**config.mk**
```make
export PLATFORM = ihp-sg13g2
export DESIGN_NAME = hnf_rxreq_mp
export DESIGN_NICKNAME = d
export VERILOG_FILES = /design/src/rtl/hnf_rxreq_mp.sv
export SDC_FILE = /design/constraint.sdc
export NUM_CORES = 1
export LEC_CHECK = 0
export CORE_ASPECT_RATIO = 1.2
export CORE_UTILIZATION = 62
export DETAILED_ROUTE_END_ITERATION = 8
export DONT_BUFFER_PORTS = 1
export HOLD_SLACK_MARGIN = 0.12
export PLACE_DENSITY = 0.82
export SYNTH_ARGS = -nofsm -noshare
export SYNTH_HDL_FRONTEND = slang
export SYNTH_SLANG_ARGS = --single-unit
```
**constraint.sdc**
```tcl
create_clock -name clock -period 1.5 [get_ports clock]
set_input_delay 0.075 -clock clock [delete_from_list [all_inputs] [get_ports clock]]
set_output_delay 0.075 -clock clock [all_outputs]
set_load 0.01 [all_outputs]
```
**src/rtl/hnf_rxreq_mp.sv**
```systemverilog
// Multi-port CHI REQ-channel receiver for the HN-F: per-link L-credit accounting,
// TgtID filtering, per-port posting queues and a round-robin merge onto one output stream.
module hnf_rxreq_mp #(
   parameter int unsigned NUM_PORTS = 2,
   parameter int unsigned FLIT_W    = 128,
   parameter int unsigned DEPTH     = 4,
   parameter int unsigned MAX_CRD   = 15,
   parameter int unsigned TGTID_LSB = 0,
   parameter int unsigned TGTID_W   = 7,
   parameter int unsigned MY_ID     = 0,
   localparam int unsigned SRC_W    = (NUM_PORTS > 1) ? $clog2(NUM_PORTS) : 1
) (
   input  logic                        clock,
   input  logic                        reset,
   input  logic [NUM_PORTS*FLIT_W-1:0] RXREQFLIT,
   input  logic [NUM_PORTS-1:0]        RXREQFLITV,
   input  logic [NUM_PORTS-1:0]        RXREQFLITPEND,
   output logic [NUM_PORTS-1:0]        RXREQLCRDV,
   output logic [FLIT_W-1:0]           rxreq_first_entry,
   output logic                        rxreq_first_entry_valid,
   input  logic                        rxreq_first_entry_ready,
   output logic [SRC_W-1:0]            rxreq_first_entry_src,
   output logic                        err_tgtid,
   output logic                        err_nocrd,
   output logic [SRC_W-1:0]            err_port
);

   localparam int unsigned PTR_W = $clog2(DEPTH);
   localparam int unsigned OCC_W = $clog2(DEPTH + 1);
   localparam int unsigned CRD_W = $clog2(MAX_CRD + 1);
   localparam logic [TGTID_W-1:0] MY_TGT = TGTID_W'(MY_ID);

   logic [FLIT_W-1:0]    mem     [NUM_PORTS][DEPTH];
   logic [PTR_W-1:0]     wr_ptr  [NUM_PORTS];
   logic [PTR_W-1:0]     rd_ptr  [NUM_PORTS];
   logic [OCC_W-1:0]     occ     [NUM_PORTS];
   logic [CRD_W-1:0]     crd_out [NUM_PORTS];

   logic [NUM_PORTS-1:0] lcrdv_d;
   logic [NUM_PORTS-1:0] accept;
   logic [NUM_PORTS-1:0] wr_en;
   logic [NUM_PORTS-1:0] pop;
   logic [NUM_PORTS-1:0] nocrd;
   logic [NUM_PORTS-1:0] tgt_bad;

   logic [SRC_W-1:0]     rr_ptr;
   logic [SRC_W-1:0]     rr_next;
   logic [SRC_W-1:0]     sel;
   logic [SRC_W-1:0]     idx;
   logic                 any_valid;
   logic                 err_found;
   logic [SRC_W-1:0]     err_port_d;

   logic                 unused_pend;
   assign unused_pend = ^RXREQFLITPEND;

   // Credits in flight plus queued flits never exceed DEPTH, so an accepted flit always has a slot.
   always_comb begin
      lcrdv_d = '0;
      accept  = '0;
      wr_en   = '0;
      nocrd   = '0;
      tgt_bad = '0;
      for (int unsigned p = 0; p < NUM_PORTS; p++) begin
         if ((32'(crd_out[p]) + 32'(occ[p]) + 32'(RXREQLCRDV[p]) < DEPTH) &&
             (32'(crd_out[p]) + 32'(RXREQLCRDV[p]) < MAX_CRD))
            lcrdv_d[p] = 1'b1;
         if (RXREQFLITV[p]) begin
            if (crd_out[p] == '0) begin
               nocrd[p] = 1'b1;
            end else begin
               accept[p] = 1'b1;
               if (RXREQFLIT[p*FLIT_W + TGTID_LSB +: TGTID_W] == MY_TGT)
                  wr_en[p] = 1'b1;
               else
                  tgt_bad[p] = 1'b1;
            end
         end
      end
   end

   always_comb begin
      any_valid = 1'b0;
      sel       = rr_ptr;
      idx       = '0;
      for (int unsigned i = 0; i < NUM_PORTS; i++) begin
         idx = SRC_W'((32'(rr_ptr) + i) % NUM_PORTS);
         if (!any_valid && (occ[idx] != '0)) begin
            any_valid = 1'b1;
            sel       = idx;
         end
      end
      pop = '0;
      if (any_valid && rxreq_first_entry_ready)
         pop[sel] = 1'b1;
      rr_next = (32'(sel) + 1 == NUM_PORTS) ? '0 : sel + 1'b1;
   end

   always_comb begin
      err_found  = 1'b0;
      err_port_d = '0;
      for (int unsigned p = 0; p < NUM_PORTS; p++) begin
         if (!err_found && (nocrd[p] || tgt_bad[p])) begin
            err_found  = 1'b1;
            err_port_d = SRC_W'(p);
         end
      end
   end

   assign rxreq_first_entry       = mem[sel][rd_ptr[sel]];
   assign rxreq_first_entry_valid = any_valid;
   assign rxreq_first_entry_src   = sel;

   always_ff @(posedge clock) begin
      if (reset) begin
         RXREQLCRDV <= '0;
         rr_ptr     <= '0;
         err_tgtid  <= 1'b0;
         err_nocrd  <= 1'b0;
         err_port   <= '0;
         for (int unsigned p = 0; p < NUM_PORTS; p++) begin
            crd_out[p] <= '0;
            occ[p]     <= '0;
            wr_ptr[p]  <= '0;
            rd_ptr[p]  <= '0;
         end
      end else begin
         RXREQLCRDV <= lcrdv_d;
         err_tgtid  <= |tgt_bad;
         err_nocrd  <= |nocrd;
         err_port   <= err_port_d;
         if (any_valid && rxreq_first_entry_ready)
            rr_ptr <= rr_next;
         for (int unsigned p = 0; p < NUM_PORTS; p++) begin
            crd_out[p] <= crd_out[p] + CRD_W'(RXREQLCRDV[p]) - CRD_W'(accept[p]);
            occ[p]     <= occ[p] + OCC_W'(wr_en[p]) - OCC_W'(pop[p]);
            if (wr_en[p])
               wr_ptr[p] <= wr_ptr[p] + 1'b1;
            if (pop[p])
               rd_ptr[p] <= rd_ptr[p] + 1'b1;
         end
      end
   end

   always_ff @(posedge clock) begin
      for (int unsigned p = 0; p < NUM_PORTS; p++)
         if (wr_en[p])
            mem[p][wr_ptr[p]] <= RXREQFLIT[p*FLIT_W +: FLIT_W];
   end

endmodule

```
; Word-level counts from Yosys, hierarchy flattened
; Memory sizes are Yosys's and may differ from the RTL's. A register that Yosys moved wholly into a read port is not among the register bits.
; Index checks and enable logic that the tools add are counted.
[op_classes]
addsub = 21
n_lt_le_gt_ge = 11
eq_ne = 1
mux = 65
bitwise_logic = 11
reduce_logical = 20
[op_table]
columns = operator, count
row1 = $mux W512, 2
row2 = $demux W128 S2, 2
row3 = $mux W128, 4
row4 = $bmux W128 S2, 1
row5 = $mux W1, 46
row6 = $logic_not A7 Y1, 2
row7 = $add A5 B1 Y6, 2
row8 = $lt A6 B3 Y1 const B, 2
row9 = $add A4 B1 Y5, 2
row10 = $add A4 B3 Y5, 2
row11 = $lt A5 B4 Y1 const B, 2
row12 = $mux W2, 5
row13 = $ge A3 B3 Y1 const B, 3
row14 = $not A2 Y3, 3
row15 = $add A2 B1 Y2 const B, 4
row16 = $add A4 B1 Y4, 2
row17 = $logic_and A1 B1 Y1, 8
row18 = $logic_not A4 Y1, 2
row19 = $mux W4, 2
row20 = $or A1 B1 Y1, 8
row21 = $sub A4 B1 Y4, 2
row22 = $add A3 B1 Y3, 2
row23 = $lt A3 B1 Y1 const B, 2
row24 = $mux W3, 2
row25 = other kinds (11), 17
[totals]
register_bits = 6
mem_bits_rw = 1046
elab_cells = 139
n_memories = 5
[memory_table]
columns = memory, depth, word_bits, read_ports, rd_ports_with_merged_regs, write_ports, line
row1 = mem, 2, 512, 1, 0, 2, 33  ; logic [FLIT_W-1:0] mem [NUM_PORTS][DEPTH];
row2 = crd_out, 2, 4, 2, 0, 2, 37  ; logic [CRD_W-1:0] crd_out [NUM_PORTS];
row3 = occ, 2, 3, 4, 1, 2, 36  ; logic [OCC_W-1:0] occ [NUM_PORTS];
row4 = rd_ptr, 2, 2, 3, 0, 2, 35  ; logic [PTR_W-1:0] rd_ptr [NUM_PORTS];
row5 = wr_ptr, 2, 2, 2, 0, 2, 34  ; logic [PTR_W-1:0] wr_ptr [NUM_PORTS];

; Depth between registers and ports, before layout
; Gate-level depths: netlist of run 1.
[logic_depth]
word_depth = 14
ltp_mapped = 11

; Least setup slack after synthesis of run 1
; OpenSTA, ideal clock, no wires.
[synth_timing]
path_kind = register to output
startpoint = memory occ[1][1] (netlist name)
endpoint = output rxreq_first_entry[118]
t_arrival_ns = 1.328
required_time_ns = 1.425
slack_ns = 0.097
path_stages_with_launch = 11
path_buffers = 5
cell_sequence = dfrbpq_1 buf_8 or3_1 buf_4 o21ai_1 and2_1 buf_8 buf_8 buf_16 mux2_1 a221oi_1
[synth_lines]
columns = element, line
row1 = from (decl), 36
row2 = to (decl), 19  ; output logic [FLIT_W-1:0] rxreq_first_entry,

==> results.tsv, run 1 <==
stage	metric	value	unit
drt	post_drt_wl_per_cell	37.0	µm
logic_synthesis	ys_seq_area_share	57.0	%
final_layout	fin_nets	6085	
timing	min_period	2.13	ns
timing	drv_fanout	1	
logic_synthesis	ys_ff_latch	1053	
critical_path	path_class	reg2out	
logic_synthesis	ys.flop_type	dfrbpq_1	
critical_path	crit_required	1.42	ns
floorplanning	fp.dieW	384	µm
floorplanning	die_area	174000	µm²
drt	first_pass_iters	5	
clock_tree	clkSinkCount	1053	
critical_path	cp-end-kind	output pin	
logic_synthesis	syn_avg_cell_area	23.5	µm²
clock_tree	tritoncts	done	
power	leakagePower	2870	nW
critical_path	r2r_start	crd_out[0][4]$_SDFF_PP0_	
drt	drtIter0Drc	2976	
global_routing	grt_max_degree	33	
global_routing	antenna_found_initial	1	
placement	portBuffers	0	
drt	via_per_inst	6.47	
final_layout	drive_above_1_share	12.5	%
run_status	status	complete, but fails checks	
floorplanning	num_rows	110	
logic_synthesis	synth.yosys.warnings	1	
global_routing	grt_pass1_wl	288000	µm
timing	hold_viol_final	0	
min_path	worstHoldPathType	in2reg	
critical_path	cp-start-kind	flip-flop	
timing	worstMarginPinSlew	0.284	ns
timing	fin_ws	-0.634	ns
global_routing	grt_pass1_vias	36795	
logic_synthesis	synth_cells	3843	
timing	grt_setup_unrepaired	true	
critical_path	crit_fanout	7	
placement	gp_congestion	0.526	
logic_synthesis	ys_types	34	
floorplanning	start_util	62.5	%
drt	route.vias.total	37715	
critical_path	r2r-end	mem[1][416]$_DFFE_PP_	
floorplanning	die-height	453	µm
floorplanning	pin_count	398	
power	p_total	0.0899	W
min_path	worst_hold_path.num_cells	2	
timing	timing.fmax	469	MHz
clock_tree	numCtsBuffers	181	
drt	antenna_left	0	
timing	finClkSkew	0.0165	ns
global_routing	grt.overflow.total	0	
clock_tree	htreeDepth	5	
run_status	violations	max-fanout violations, negative setup slack	
power	power.density	759	nW/µm²
min_path	min_to	mem[1][407]$_DFFE_PP_	
critical_path	r2r_cells	10	
global_routing	grt.total_usage	14.2	%
critical_path	rrSetupSlack	0	ns
power	irDropWorstVdd	27.6	mV
clock_tree	cts_root_buf	buf_16	
final_layout	synthToLayoutAreaGrowth	31.0	%
critical_path	critical_path_arrival	2.06	ns
placement	hpwl	134000	µm
placement	pre_cts_slack	-0.252	ns
timing	drv_slew	0	
flow_run	cap_violations	0	
min_path	hp-start	RXREQFLIT[151]	
final_layout	antennaDiodeCount	0	
clock_tree	clockBufferDepth	4	
timing	finalCritPeriodShare	142	%
timing	slew_headroom	88.7	%
final_layout	fillers	4105	
clock_tree	clk_pin_slew	0.02	ns
logic_synthesis	netlist_area	90400	µm²
timing	finalSetupViolCount	390	
floorplanning	taps	0	
clock_tree	insertion_delay	0.42	ns
drt	drc	0	
floorplanning	coreArea	145000	µm²
drt	route.final.wire_length	215000	µm
-- how the worst max path moves through the flow --
stage / startpoint / to / slack, ns / cells after the start
after floorplan: occ[1][1]$_SDFF_PP0_ / rxreq_first_entry[118] / 0.1 / 10
after global placement: crd_out[0][7]$_SDFF_PP0_ / mem[1][333]$_DFFE_PP_ / -0.27 / 8
after detailed placement: crd_out[0][4]$_SDFF_PP0_ / mem[1][333]$_DFFE_PP_ / -0.25 / 8
after CTS: occ[1][0]$_SDFF_PP0_ / rxreq_first_entry[0] / -0.64 / 9
after global routing: occ[1][1]$_SDFF_PP0_ / rxreq_first_entry[0] / -0.80 / 9
final: occ[1][1]$_SDFF_PP0_ / rxreq_first_entry[124] / -0.63 / 10
-- through the flow --
step	util, %	std cells	hold WS (ns)	setup TNS [ns]	area (µm²)
after global placement	70.3	5283	0.158	-39.68	102000
after CTS	80.0	5757	0.120	-76.70	116000
after floorplan	-	4895	0.204	0	98100
final	81.9	5825	0.218	-112.89	118000
after detailed placement	70.3	5285	0.156	-39.23	102000
after global routing	81.9	5825	0.116	-142.38	118000
-- per-layer routing --
layer   global-route usage [%]  wire length, µm  up-vias
Metal5                       0               85        -
Metal4                   0.517            13400       14
Metal3                    20.5            83900     1786
Metal2                    37.6           118000    18432
Metal1                       -                -    17483
-- synthesized netlist by cell type (3+ instances only) --
| master | instances | area (µm²) |
|---|---|---|
| nor4_1 | 3 | 32.7 |
| buf_1 | 117 | 849 |
| nor3_1 | 11 | 99.8 |
| nand3_1 | 12 | 109 |
| o21ai_1 | 388 | 3520 |
| a21oi_1 | 15 | 136 |
| buf_16 | 11 | 499 |
| a221oi_1 | 127 | 1840 |
| buf_4 | 60 | 871 |
| nand4_1 | 4 | 43.5 |
| buf_2 | 48 | 435 |
| mux2_1 | 1234 | 22400 |
| and2_1 | 19 | 172 |
| xnor2_1 | 12 | 174 |
| nor2b_1 | 47 | 426 |
| nand2b_1 | 387 | 3510 |
| nand2_1 | 10 | 72.6 |
| buf_8 | 84 | 1980 |
| inv_1 | 10 | 54.4 |
| dfrbpq_1 | 1053 | 51600 |
| a22oi_1 | 6 | 65.1 |
| nor4_2 | 3 | 65.3 |
| and4_1 | 3 | 43.5 |
| nor2_1 | 156 | 1130 |
| nor3_2 | 3 | 49.0 |
| or3_1 | 4 | 50.8 |
| xor2_1 | 5 | 72.6 |
| a21o_1 | 4 | 50.8 |
-- placed cells by master, fill, tap and decap left out, types with 4 or more instances in the layout --
cell / instances
nand3_1: 12
xnor2_1: 12
a21oi_1: 14
xor2_1: 5
nor2b_1: 47
o21ai_1: 388
a21o_1: 4
nand4_1: 4
nor4_2: 4
buf_2: 228
nor2_1: 149
mux2_1: 1231
nand2b_1: 387
and2_1: 18
a221oi_1: 127
nand2_1: 9
tiehi: 1053
buf_8: 134
nor2_2: 8
inv_1: 9
buf_1: 290
buf_16: 274
nor3_2: 5
buf_4: 61
nor3_1: 9
or3_1: 4
dlygate4sd3_1: 262
a22oi_1: 6
dfrbpq_1: 1052
-- final cells by class --
type	count	area (µm²)	share of cell area, %
timing repair buffer	1064	16500	14.0
multi-input combinational	2459	34200	28.9
sequential	1053	51600	43.5
clock buffer	186	8420	7.10
tie	1053	7640	6.45
inverter	10	56.2	0.0475
-- worst max-delay path, stage by stage, from the launching register on --
cell	delay [ns]
dfrbpq_2	0.18
or3_1	0.18
o21ai_1	0.14
and2_2	0.24
buf_16	0.13
buf_8	0.09
buf_16	0.08
buf_8	0.08
mux2_1	0.16
a221oi_1	0.22
buf_2	0.15
-- sequential cells by signal, summed over array words and instances (netlist names), 2 cells and up, named ones only --
name,cells
crd_out,8
wr_ptr,4
RXREQLCRDV,2
mem,1024
occ,6
rd_ptr,4
-- power by group --
group	switching, W	internal, W	total [W]
Sequential	0.000333	0.0391	0.0394
Combinational	0.0110	0.0124	0.0235
Clock	0.00902	0.0180	0.0270
Total	0.0204	0.0695	0.0899
-- logic make-up (layout without fill, tap and decap cells) --
family / count (synthesis) / count (layout) / share of synthesized area (%)
AND/OR/NAND/NOR: 666 / 666 / 6.48
AO/OA/AOI/OAI: 541 / 541 / 6.22
buffers and inverters: 330 / 1260 / 5.19
other: 1 / 1053 / 0.00802
XOR/XNOR: 17 / 17 / 0.273
multiplexers: 1235 / 1235 / 24.8
flip-flops: 1053 / 1053 / 57.0
-- what timing repair did --
| action | 4_1_cts | 5_1_grt |
|---|---|---|
| setup endpoints to repair | 440 | 986 |
| endpoints found under the hold margin | 997 | 3 |
| resized for setup | 101 | 229 |
| hold buffers | 260 | 6 |
| pin swaps | 85 | 75 |
| setup buffers | 30 | 77 |
| cloned | 0 | 0 |
No activity file was read; power rests on OpenSTA's default activity.
==> inputs of run 2 (changes only) <==
--- a/config.mk
+++ b/config.mk
@@ -6,11 +6,10 @@
 export NUM_CORES = 1
 export LEC_CHECK = 0
 export CORE_ASPECT_RATIO = 1.2
-export CORE_UTILIZATION = 62
+export CORE_UTILIZATION = 40
 export DETAILED_ROUTE_END_ITERATION = 8
 export DONT_BUFFER_PORTS = 1
 export HOLD_SLACK_MARGIN = 0.12
-export PLACE_DENSITY = 0.82
 export SYNTH_ARGS = -nofsm -noshare
 export SYNTH_HDL_FRONTEND = slang
 export SYNTH_SLANG_ARGS = --single-unit
==> run 2 against run 1 <==
Cell area grew 1.3%. Via count shrank 11%. Sequential power is essentially flat. Critical path type unchanged. The run still ends with max-fanout violations, negative setup slack unresolved. Sequential share of layout area shrank 0.54 points. Critical endpoint is now rxreq_first_entry[46]. Register-to-register slack lost 0.13 ns. Count of clock-buffer cells in the layout is the same. Flip-flop and latch count is the same. Die area grew 50%. Utilization shrank 28 points. Hold slack lost 0.014 ns.
==> results.tsv, run 2 (synthesized netlist as in run 1, its figures left out) <==
stage	metric	value	unit	change
final_layout	largest_register_ffs	1024		unchanged
timing	grt_setup_unrepaired	true		
drt	metal2Wirelength	100000	µm	-15%
critical_path	cp_num_buf_inv	6		+1
timing	finalCritPeriodShare	134	%	-7.8 points
floorplanning	die_area	261000	µm²	+50%
clock_tree	insertion_delay	0.43	ns	about the same
final_layout	fin_cells	5890		+1.1%
power	leakagePower	7570	nW	+160%
timing	drv_fanout	1		unchanged
critical_path	crit_required	1.42	ns	about the same
flow_run	cap_violations	0		unchanged
clock_tree	htreeDepth	5		unchanged
critical_path	path_class	reg2out		
clock_tree	clkSinkCount	1053		unchanged
drt	drtIter0Drc	1572		-47%
drt	route.final.wire_length	192000	µm	-11%
floorplanning	taps	0		unchanged
global_routing	grt_pass1_vias	35836		-2.6%
final_layout	antennaDiodeCount	0		unchanged
timing	timing.fmax	496	MHz	+5.8%
placement	pre_cts_slack	-0.502	ns	-0.250 ns
final_layout	fin_nets	6150		+1.1%
final_layout	multi_input_area	34500	µm²	+0.63%
final_layout	drive_above_1_share	13.9	%	+1.5 points
timing	drv_slew	0		unchanged
critical_path	critical_path_arrival	1.94	ns	-0.12 ns
final_layout	final_cell_mix	mux2_1 (1232), tiehi (1053), dfrbpq_1 (1050)		
timing	tns	-174.14	ns	-61.25 ns
clock_tree	clockBufferDepth	4		unchanged
final_layout	fillers	11411		+180%
timing	worstMarginPinSlew	0.339	ns	+0.0545 ns
timing	slew_headroom	86.5	%	-2.2 points
placement	portBuffers	0		unchanged
drt	drc	0		unchanged
global_routing	grt.overflow.total	0		unchanged
floorplanning	pin_count	398		unchanged
min_path	worst_hold_path.num_cells	8		+6
global_routing	grt_max_degree	33		unchanged
global_routing	grt_pass1_wl	279000	µm	-3.2%
timing	finalSetupViolCount	1103		+180%
timing	fin_ws	-0.517	ns	+0.116 ns
drt	route.metal3.wl	87000	µm	+3.7%
final_layout	final_common_cell	mux2_1		
placement	dp.cells	5288		+0.057%
timing	hold_viol_final	0		unchanged
timing	finClkSkew	0.0164	ns	-0.0000473 ns
floorplanning	start_util	40.3	%	-22 points
floorplanning	coreArea	224000	µm²	+55%
global_routing	antenna_found_initial	13		+12
floorplanning	fp.dieW	469	µm	+22%
critical_path	slowest_stage	mux2_2		
run_status	violations	max-fanout violations, negative setup slack		
critical_path	worst-path-stages	11		+1
clock_tree	tritoncts	done		
global_routing	grt.total_usage	9.28	%	-4.9 points
drt	routed-wl-metal4	4060	µm	-70%
critical_path	cp-end-kind	output pin		
drt	antenna_left	0		unchanged
timing	min_period	2.02	ns	-0.116 ns
power	power.density	731	nW/µm²	-3.6%
min_path	worstHoldPathType	in2reg		
clock_tree	numCtsBuffers	181		unchanged
critical_path	crit_chain	or3_1 -> o21ai_1 -> and2_2 -> buf_8 -> buf_1 -> buf_8 -> buf_16 -> buf_1 -> mux2_2 -> a221oi_1 -> buf_2		
final_layout	seqCellArea	51600	µm²	about the same
drt	first_pass_iters	5		unchanged
critical_path	cp-start-kind	flip-flop		
placement	hpwl	149000	µm	+11%
floorplanning	num_rows	137		+25%
floorplanning	die-height	556	µm	+23%
final_layout	synthToLayoutAreaGrowth	32.6	%	
critical_path	r2r_cells	12		+2
clock_tree	cts_root_buf	buf_16		
drt	route.vias.total	33483		-11%
drt	post_drt_wl_per_cell	32.6	µm	-12%
critical_path	crit_family	buffers and inverters		
critical_path	crit_fanout	4		-3
critical_path	critical-path-max-stage-delay	0.20	ns	-0.04 ns
clock_tree	clk_pin_slew	0.02	ns	about the same
run_status	status	complete, but fails checks		
placement	gp_congestion	0.533		+1.4%
drt	via_per_inst	5.68		-12%
power	irDropWorstVdd	19.2	mV	-30%
run 2: cell count changes in the layout (fill, tap and decap cells not counted), sizes merged:
cell	change
buf	-12
dlygate4sd3	+77
run 2: final cells by class:
cell class              instances  area share [%]
flip-flops and latches       1053            43.0
multi-input cells            2459            28.7
repair buffers               1129            14.8
clock buffers                 186            7.01
tie cells                    1053            6.37
inverters                      10          0.0469
run 2: report_power, final:
part | switching, W | total, W | internal (W)
sequential | 0.000292 | 0.0394 | 0.0391
combinational | 0.0100 | 0.0215 | 0.0114
clock | 0.00889 | 0.0269 | 0.0180
total | 0.0192 | 0.0877 | 0.0685
run 2: per-layer routing:
metal | vias to the layer above | part of all wire, % | global-route usage [%]
Metal5 | - | 0.12 | 0
Metal4 | 24 | 2.1 | 0.327
Metal3 | 471 | 45 | 15.4
Metal2 | 15414 | 52 | 22.0
Metal1 | 17574 | - | -
run 2: through the flow:
stage | area [µm²] | power [W] | util, % | hold WS (ns)
after floorplan | 98100 | 0.0518 | - | 0.204
after global placement | 103000 | 0.0584 | 45.7 | 0.150
after detailed placement | 103000 | 0.0585 | 45.7 | 0.155
after CTS | 118000 | 0.0872 | 52.5 | 0.117
after global routing | 120000 | 0.0906 | 53.4 | 0.0808
final | 120000 | 0.0877 | 53.4 | 0.204
run 2: repair_timing:
action	4_1_cts	5_1_grt
endpoints found under the setup margin	423	1122
hold buffers	338	5
setup buffers	30	55
pin swaps	45	72
resized for setup	128	180
hold endpoints to repair	997	10
run 2: final timing paths:
path	start	end	slack, ns
max	occ[1][0]$_SDFF_PP0_	rxreq_first_entry[46]	-0.52
min reg2reg	mem[1][0]$_DFFE_PP_	mem[1][0]$_DFFE_PP_	0.27
min	RXREQFLIT[132]	wr_ptr[0][3]$_SDFFCE_PN0P_	0.20
max reg2reg	crd_out[0][5]$_SDFF_PP0_	mem[1][458]$_DFFE_PP_	-0.13
run 2: worst min-delay path: cells and delay by family:
kind | cells | cell delay [ns]
AND/OR/NAND/NOR | 4 | 0.19
buffers and inverters | 3 | 0.26
XOR/XNOR | 1 | 0.07
==> inputs of run 3 (changes only) <==
--- a/config.mk
+++ b/config.mk
@@ -10,6 +10,7 @@
 export DETAILED_ROUTE_END_ITERATION = 8
 export DONT_BUFFER_PORTS = 1
 export HOLD_SLACK_MARGIN = 0.12
+export REMOVE_ABC_BUFFERS = 1
 export SYNTH_ARGS = -nofsm -noshare
 export SYNTH_HDL_FRONTEND = slang
 export SYNTH_SLANG_ARGS = --single-unit
==> run 3 against run 2 <==
The run still ends with max-fanout violations, negative setup slack unresolved. Utilization hardly changed. Wire length is 4.0% lower. Register-to-register slack worse by 0.25 ns. Cell area hardly changed. Worst setup slack better by 0.0041 ns. Highest routed layer unchanged.
==> results.tsv, run 3 (synthesized netlist as in run 1, its figures left out) <==
stage	metric	value	unit	change
clock_tree	clk_pin_slew	0.03	ns	about the same
timing	timing.fmax	497	MHz	+0.20%
critical_path	cp_num_buf_inv	6		unchanged
final_layout	synthToLayoutAreaGrowth	32.7	%	about the same
drt	drc	0		unchanged
critical_path	path_class	reg2out		
global_routing	grt.overflow.total	0		unchanged
final_layout	fin_cells	5922		+0.54%
timing	worstMarginPinSlew	0.328	ns	-0.0107 ns
floorplanning	num_rows	137		unchanged
min_path	worstHoldPathType	in2reg		
clock_tree	numCtsBuffers	181		unchanged
final_layout	seqCellArea	51600	µm²	about the same
drt	first_pass_iters	5		unchanged
timing	drv_slew	0		unchanged
floorplanning	die-height	556	µm	unchanged
floorplanning	pin_count	398		unchanged
timing	min_period	2.01	ns	-0.00407 ns
run_status	violations	max-fanout violations, negative setup slack		
final_layout	drive_above_1_share	13.6	%	-0.31 points
critical_path	crit_fanout	8		+4
final_layout	largest_register_ffs	1024		unchanged
critical_path	slowest_stage	mux4_1		
critical_path	cp-start-kind	flip-flop		
timing	finalSetupViolCount	142		-87%
floorplanning	coreArea	224000	µm²	unchanged
drt	drtIter0Drc	1440		-8.4%
floorplanning	die_area	261000	µm²	unchanged
floorplanning	taps	0		unchanged
clock_tree	insertion_delay	0.43	ns	about the same
timing	hold_viol_final	0		unchanged
final_layout	fin_nets	6182		+0.52%
final_layout	final_cell_mix	mux2_1 (1234), dfrbpq_1 (1053), tiehi (1053)		
global_routing	grt_max_degree	33		unchanged
global_routing	grtUsagemetal2	21.5	%	-0.52 points
placement	portBuffers	0		unchanged
critical_path	cp-end-kind	output pin		
power	leakagePower	7560	nW	about the same
critical_path	r2r_start	occ[1][1]$_SDFF_PP0_		
timing	grt_setup_unrepaired	true		
clock_tree	tritoncts	done		
timing	fin_ws	-0.513	ns	+0.00407 ns
flow_run	cap_violations	0		unchanged
timing	slew_headroom	86.9	%	+0.43 points
critical_path	r2r_cells	17		+5
timing	finClkSkew	0.0155	ns	-0.000895 ns
global_routing	metal3_usage	14.8	%	-0.60 points
drt	route.final.wire_length	184000	µm	-4.0%
drt	via_per_inst	5.63		-0.98%
global_routing	antenna_found_initial	5		-8
drt	post_drt_wl_per_cell	31.1	µm	-4.5%
critical_path	crit_start	occ[1][2]$_SDFF_PP0_		
clock_tree	cts_root_buf	buf_16		
drt	antenna_left	0		unchanged
floorplanning	fp.dieW	469	µm	unchanged
run_status	status	complete, but fails checks		
critical_path	crit_required	1.42	ns	about the same
critical_path	worst-path-stages	11		unchanged
final_layout	fillers	11370		-0.36%
critical_path	critical_path_arrival	1.94	ns	about the same
power	irDropWorstVdd	18.8	mV	-2.3%
placement	pre_cts_slack	-0.290	ns	+0.213 ns
clock_tree	htreeDepth	5		unchanged
clock_tree	clkSinkCount	1053		unchanged
clock_tree	clockBufferDepth	4		unchanged
critical_path	critPathCapture	rxreq_first_entry[126]		
timing	finalCritPeriodShare	134	%	-0.27 points
global_routing	grt.total_usage	8.95	%	-0.34 points
placement	gp_congestion	0.521		-2.4%
placement	hpwl	140000	µm	-6.0%
global_routing	grt_pass1_vias	36275		+1.2%
critical_path	rrSetupSlack	-0.38	ns	-0.25 ns
critical_path	r2r-end	occ[0][1]$_SDFF_PP0_		
critical_path	critical-path-max-stage-delay	0.28	ns	+0.08 ns
floorplanning	start_util	40.3	%	unchanged
global_routing	grt.metal4_usage	0.0968	%	-0.23 points
final_layout	final_common_cell	mux2_1		
critical_path	crit_chain	or3_1 -> o21ai_1 -> buf_1 -> buf_2 -> a21oi_2 -> a21oi_2 -> buf_8 -> buf_16 -> buf_2 -> buf_16 -> mux4_1		
power	power.density	735	nW/µm²	+0.56%
critical_path	crit_family	buffers and inverters		
placement	dp.cells	5265		-0.43%
global_routing	top_usage_layer	Metal2		
global_routing	grt_pass1_wl	273000	µm	-2.1%
timing	drv_fanout	1		unchanged
final_layout	multi_input_area	34500	µm²	+0.18%
final_layout	stdcell_area	120000	µm²	about the same
placement	place_area	103000	µm²	about the same
drt	route.vias.total	33334		-0.45%
final_layout	antennaDiodeCount	0		unchanged
==> run 3: cell types whose count changed in the layout (fill, tap and decap cells not counted), sizes merged <==
cell and delta:
dlygate4sd2 -1, dlygate4sd3 +81, dlygate4sd1 +1, buf -49
==> run 3: how the worst min path moves through the flow <==
stage	from	end	slack [ns]	depth (start not counted)
floorplan	reset	crd_out[0][2]$_SDFF_PP0_	0.13	1
global placement	reset	err_nocrd$_SDFF_PP0_	0.17	1
detailed placement	reset	err_nocrd$_SDFF_PP0_	0.17	1
CTS	RXREQFLIT[103]	mem[0][487]$_DFFE_PP_	0.12	2
global route	RXREQFLIT[49]	mem[0][433]$_DFFE_PP_	0.14	2
finish	RXREQFLIT[131]	err_port$_SDFF_PP0_	0.19	6
==> run 3: metal layers <==
metal | wire length, µm | vias up
Metal4 | 2160 | 12
Metal1 | - | 17661
Metal2 | 98500 | 15328
Metal5 | 120 | -
Metal3 | 83200 | 333
==> run 3: worst reg2reg max path, stage by stage (launching register included) <==
cell      delay [ns]
dfrbpq_1        0.18
buf_1           0.07
buf_1           0.07
buf_1           0.07
buf_1           0.07
buf_1           0.07
buf_1           0.07
buf_1           0.07
buf_1           0.07
buf_1           0.07
buf_1           0.06
buf_1           0.06
buf_4           0.09
nor3_2          0.12
a21oi_2         0.11
a22oi_1         0.18
mux2_1          0.21
mux2_1          0.13
==> run 3: power by group <==
group	switching (W)	total, W	internal [W]
sequential	0.000284	0.0393	0.0391
clock	0.00884	0.0268	0.0180
combinational	0.00977	0.0220	0.0123
==> run 3: metrics by stage <==
step	setup TNS [ns]	total power (W)	utilization, %	hold WS, ns
detailed placement	-39.00	0.0584	45.7	0.172
global route	-88.26	0.0912	53.5	0.137
floorplan	-3857.47	0.0476	-	0.128
finish	-56.94	0.0882	53.5	0.190
global placement	-25.46	0.0583	45.7	0.165
CTS	-125.18	0.0873	52.7	0.120
==> run 3: final cells by class <==
class,count,share of cell area [%]
Clock buffer,186,7.01
Inverter,10,0.0469
Multi-Input combinational cell,2459,28.8
Sequential cell,1053,43.0
Tie cell,1053,6.37
Timing Repair Buffer,1161,14.8
==> run 3: what timing repair did <==
item | CTS | global route
hold buffers | 418 | 6
pin swaps | 57 | 61
setup buffers | 10 | 36
hold endpoints to repair | 1005 | 6
gates resized for setup | 67 | 161
setup endpoints to repair | 185 | 958
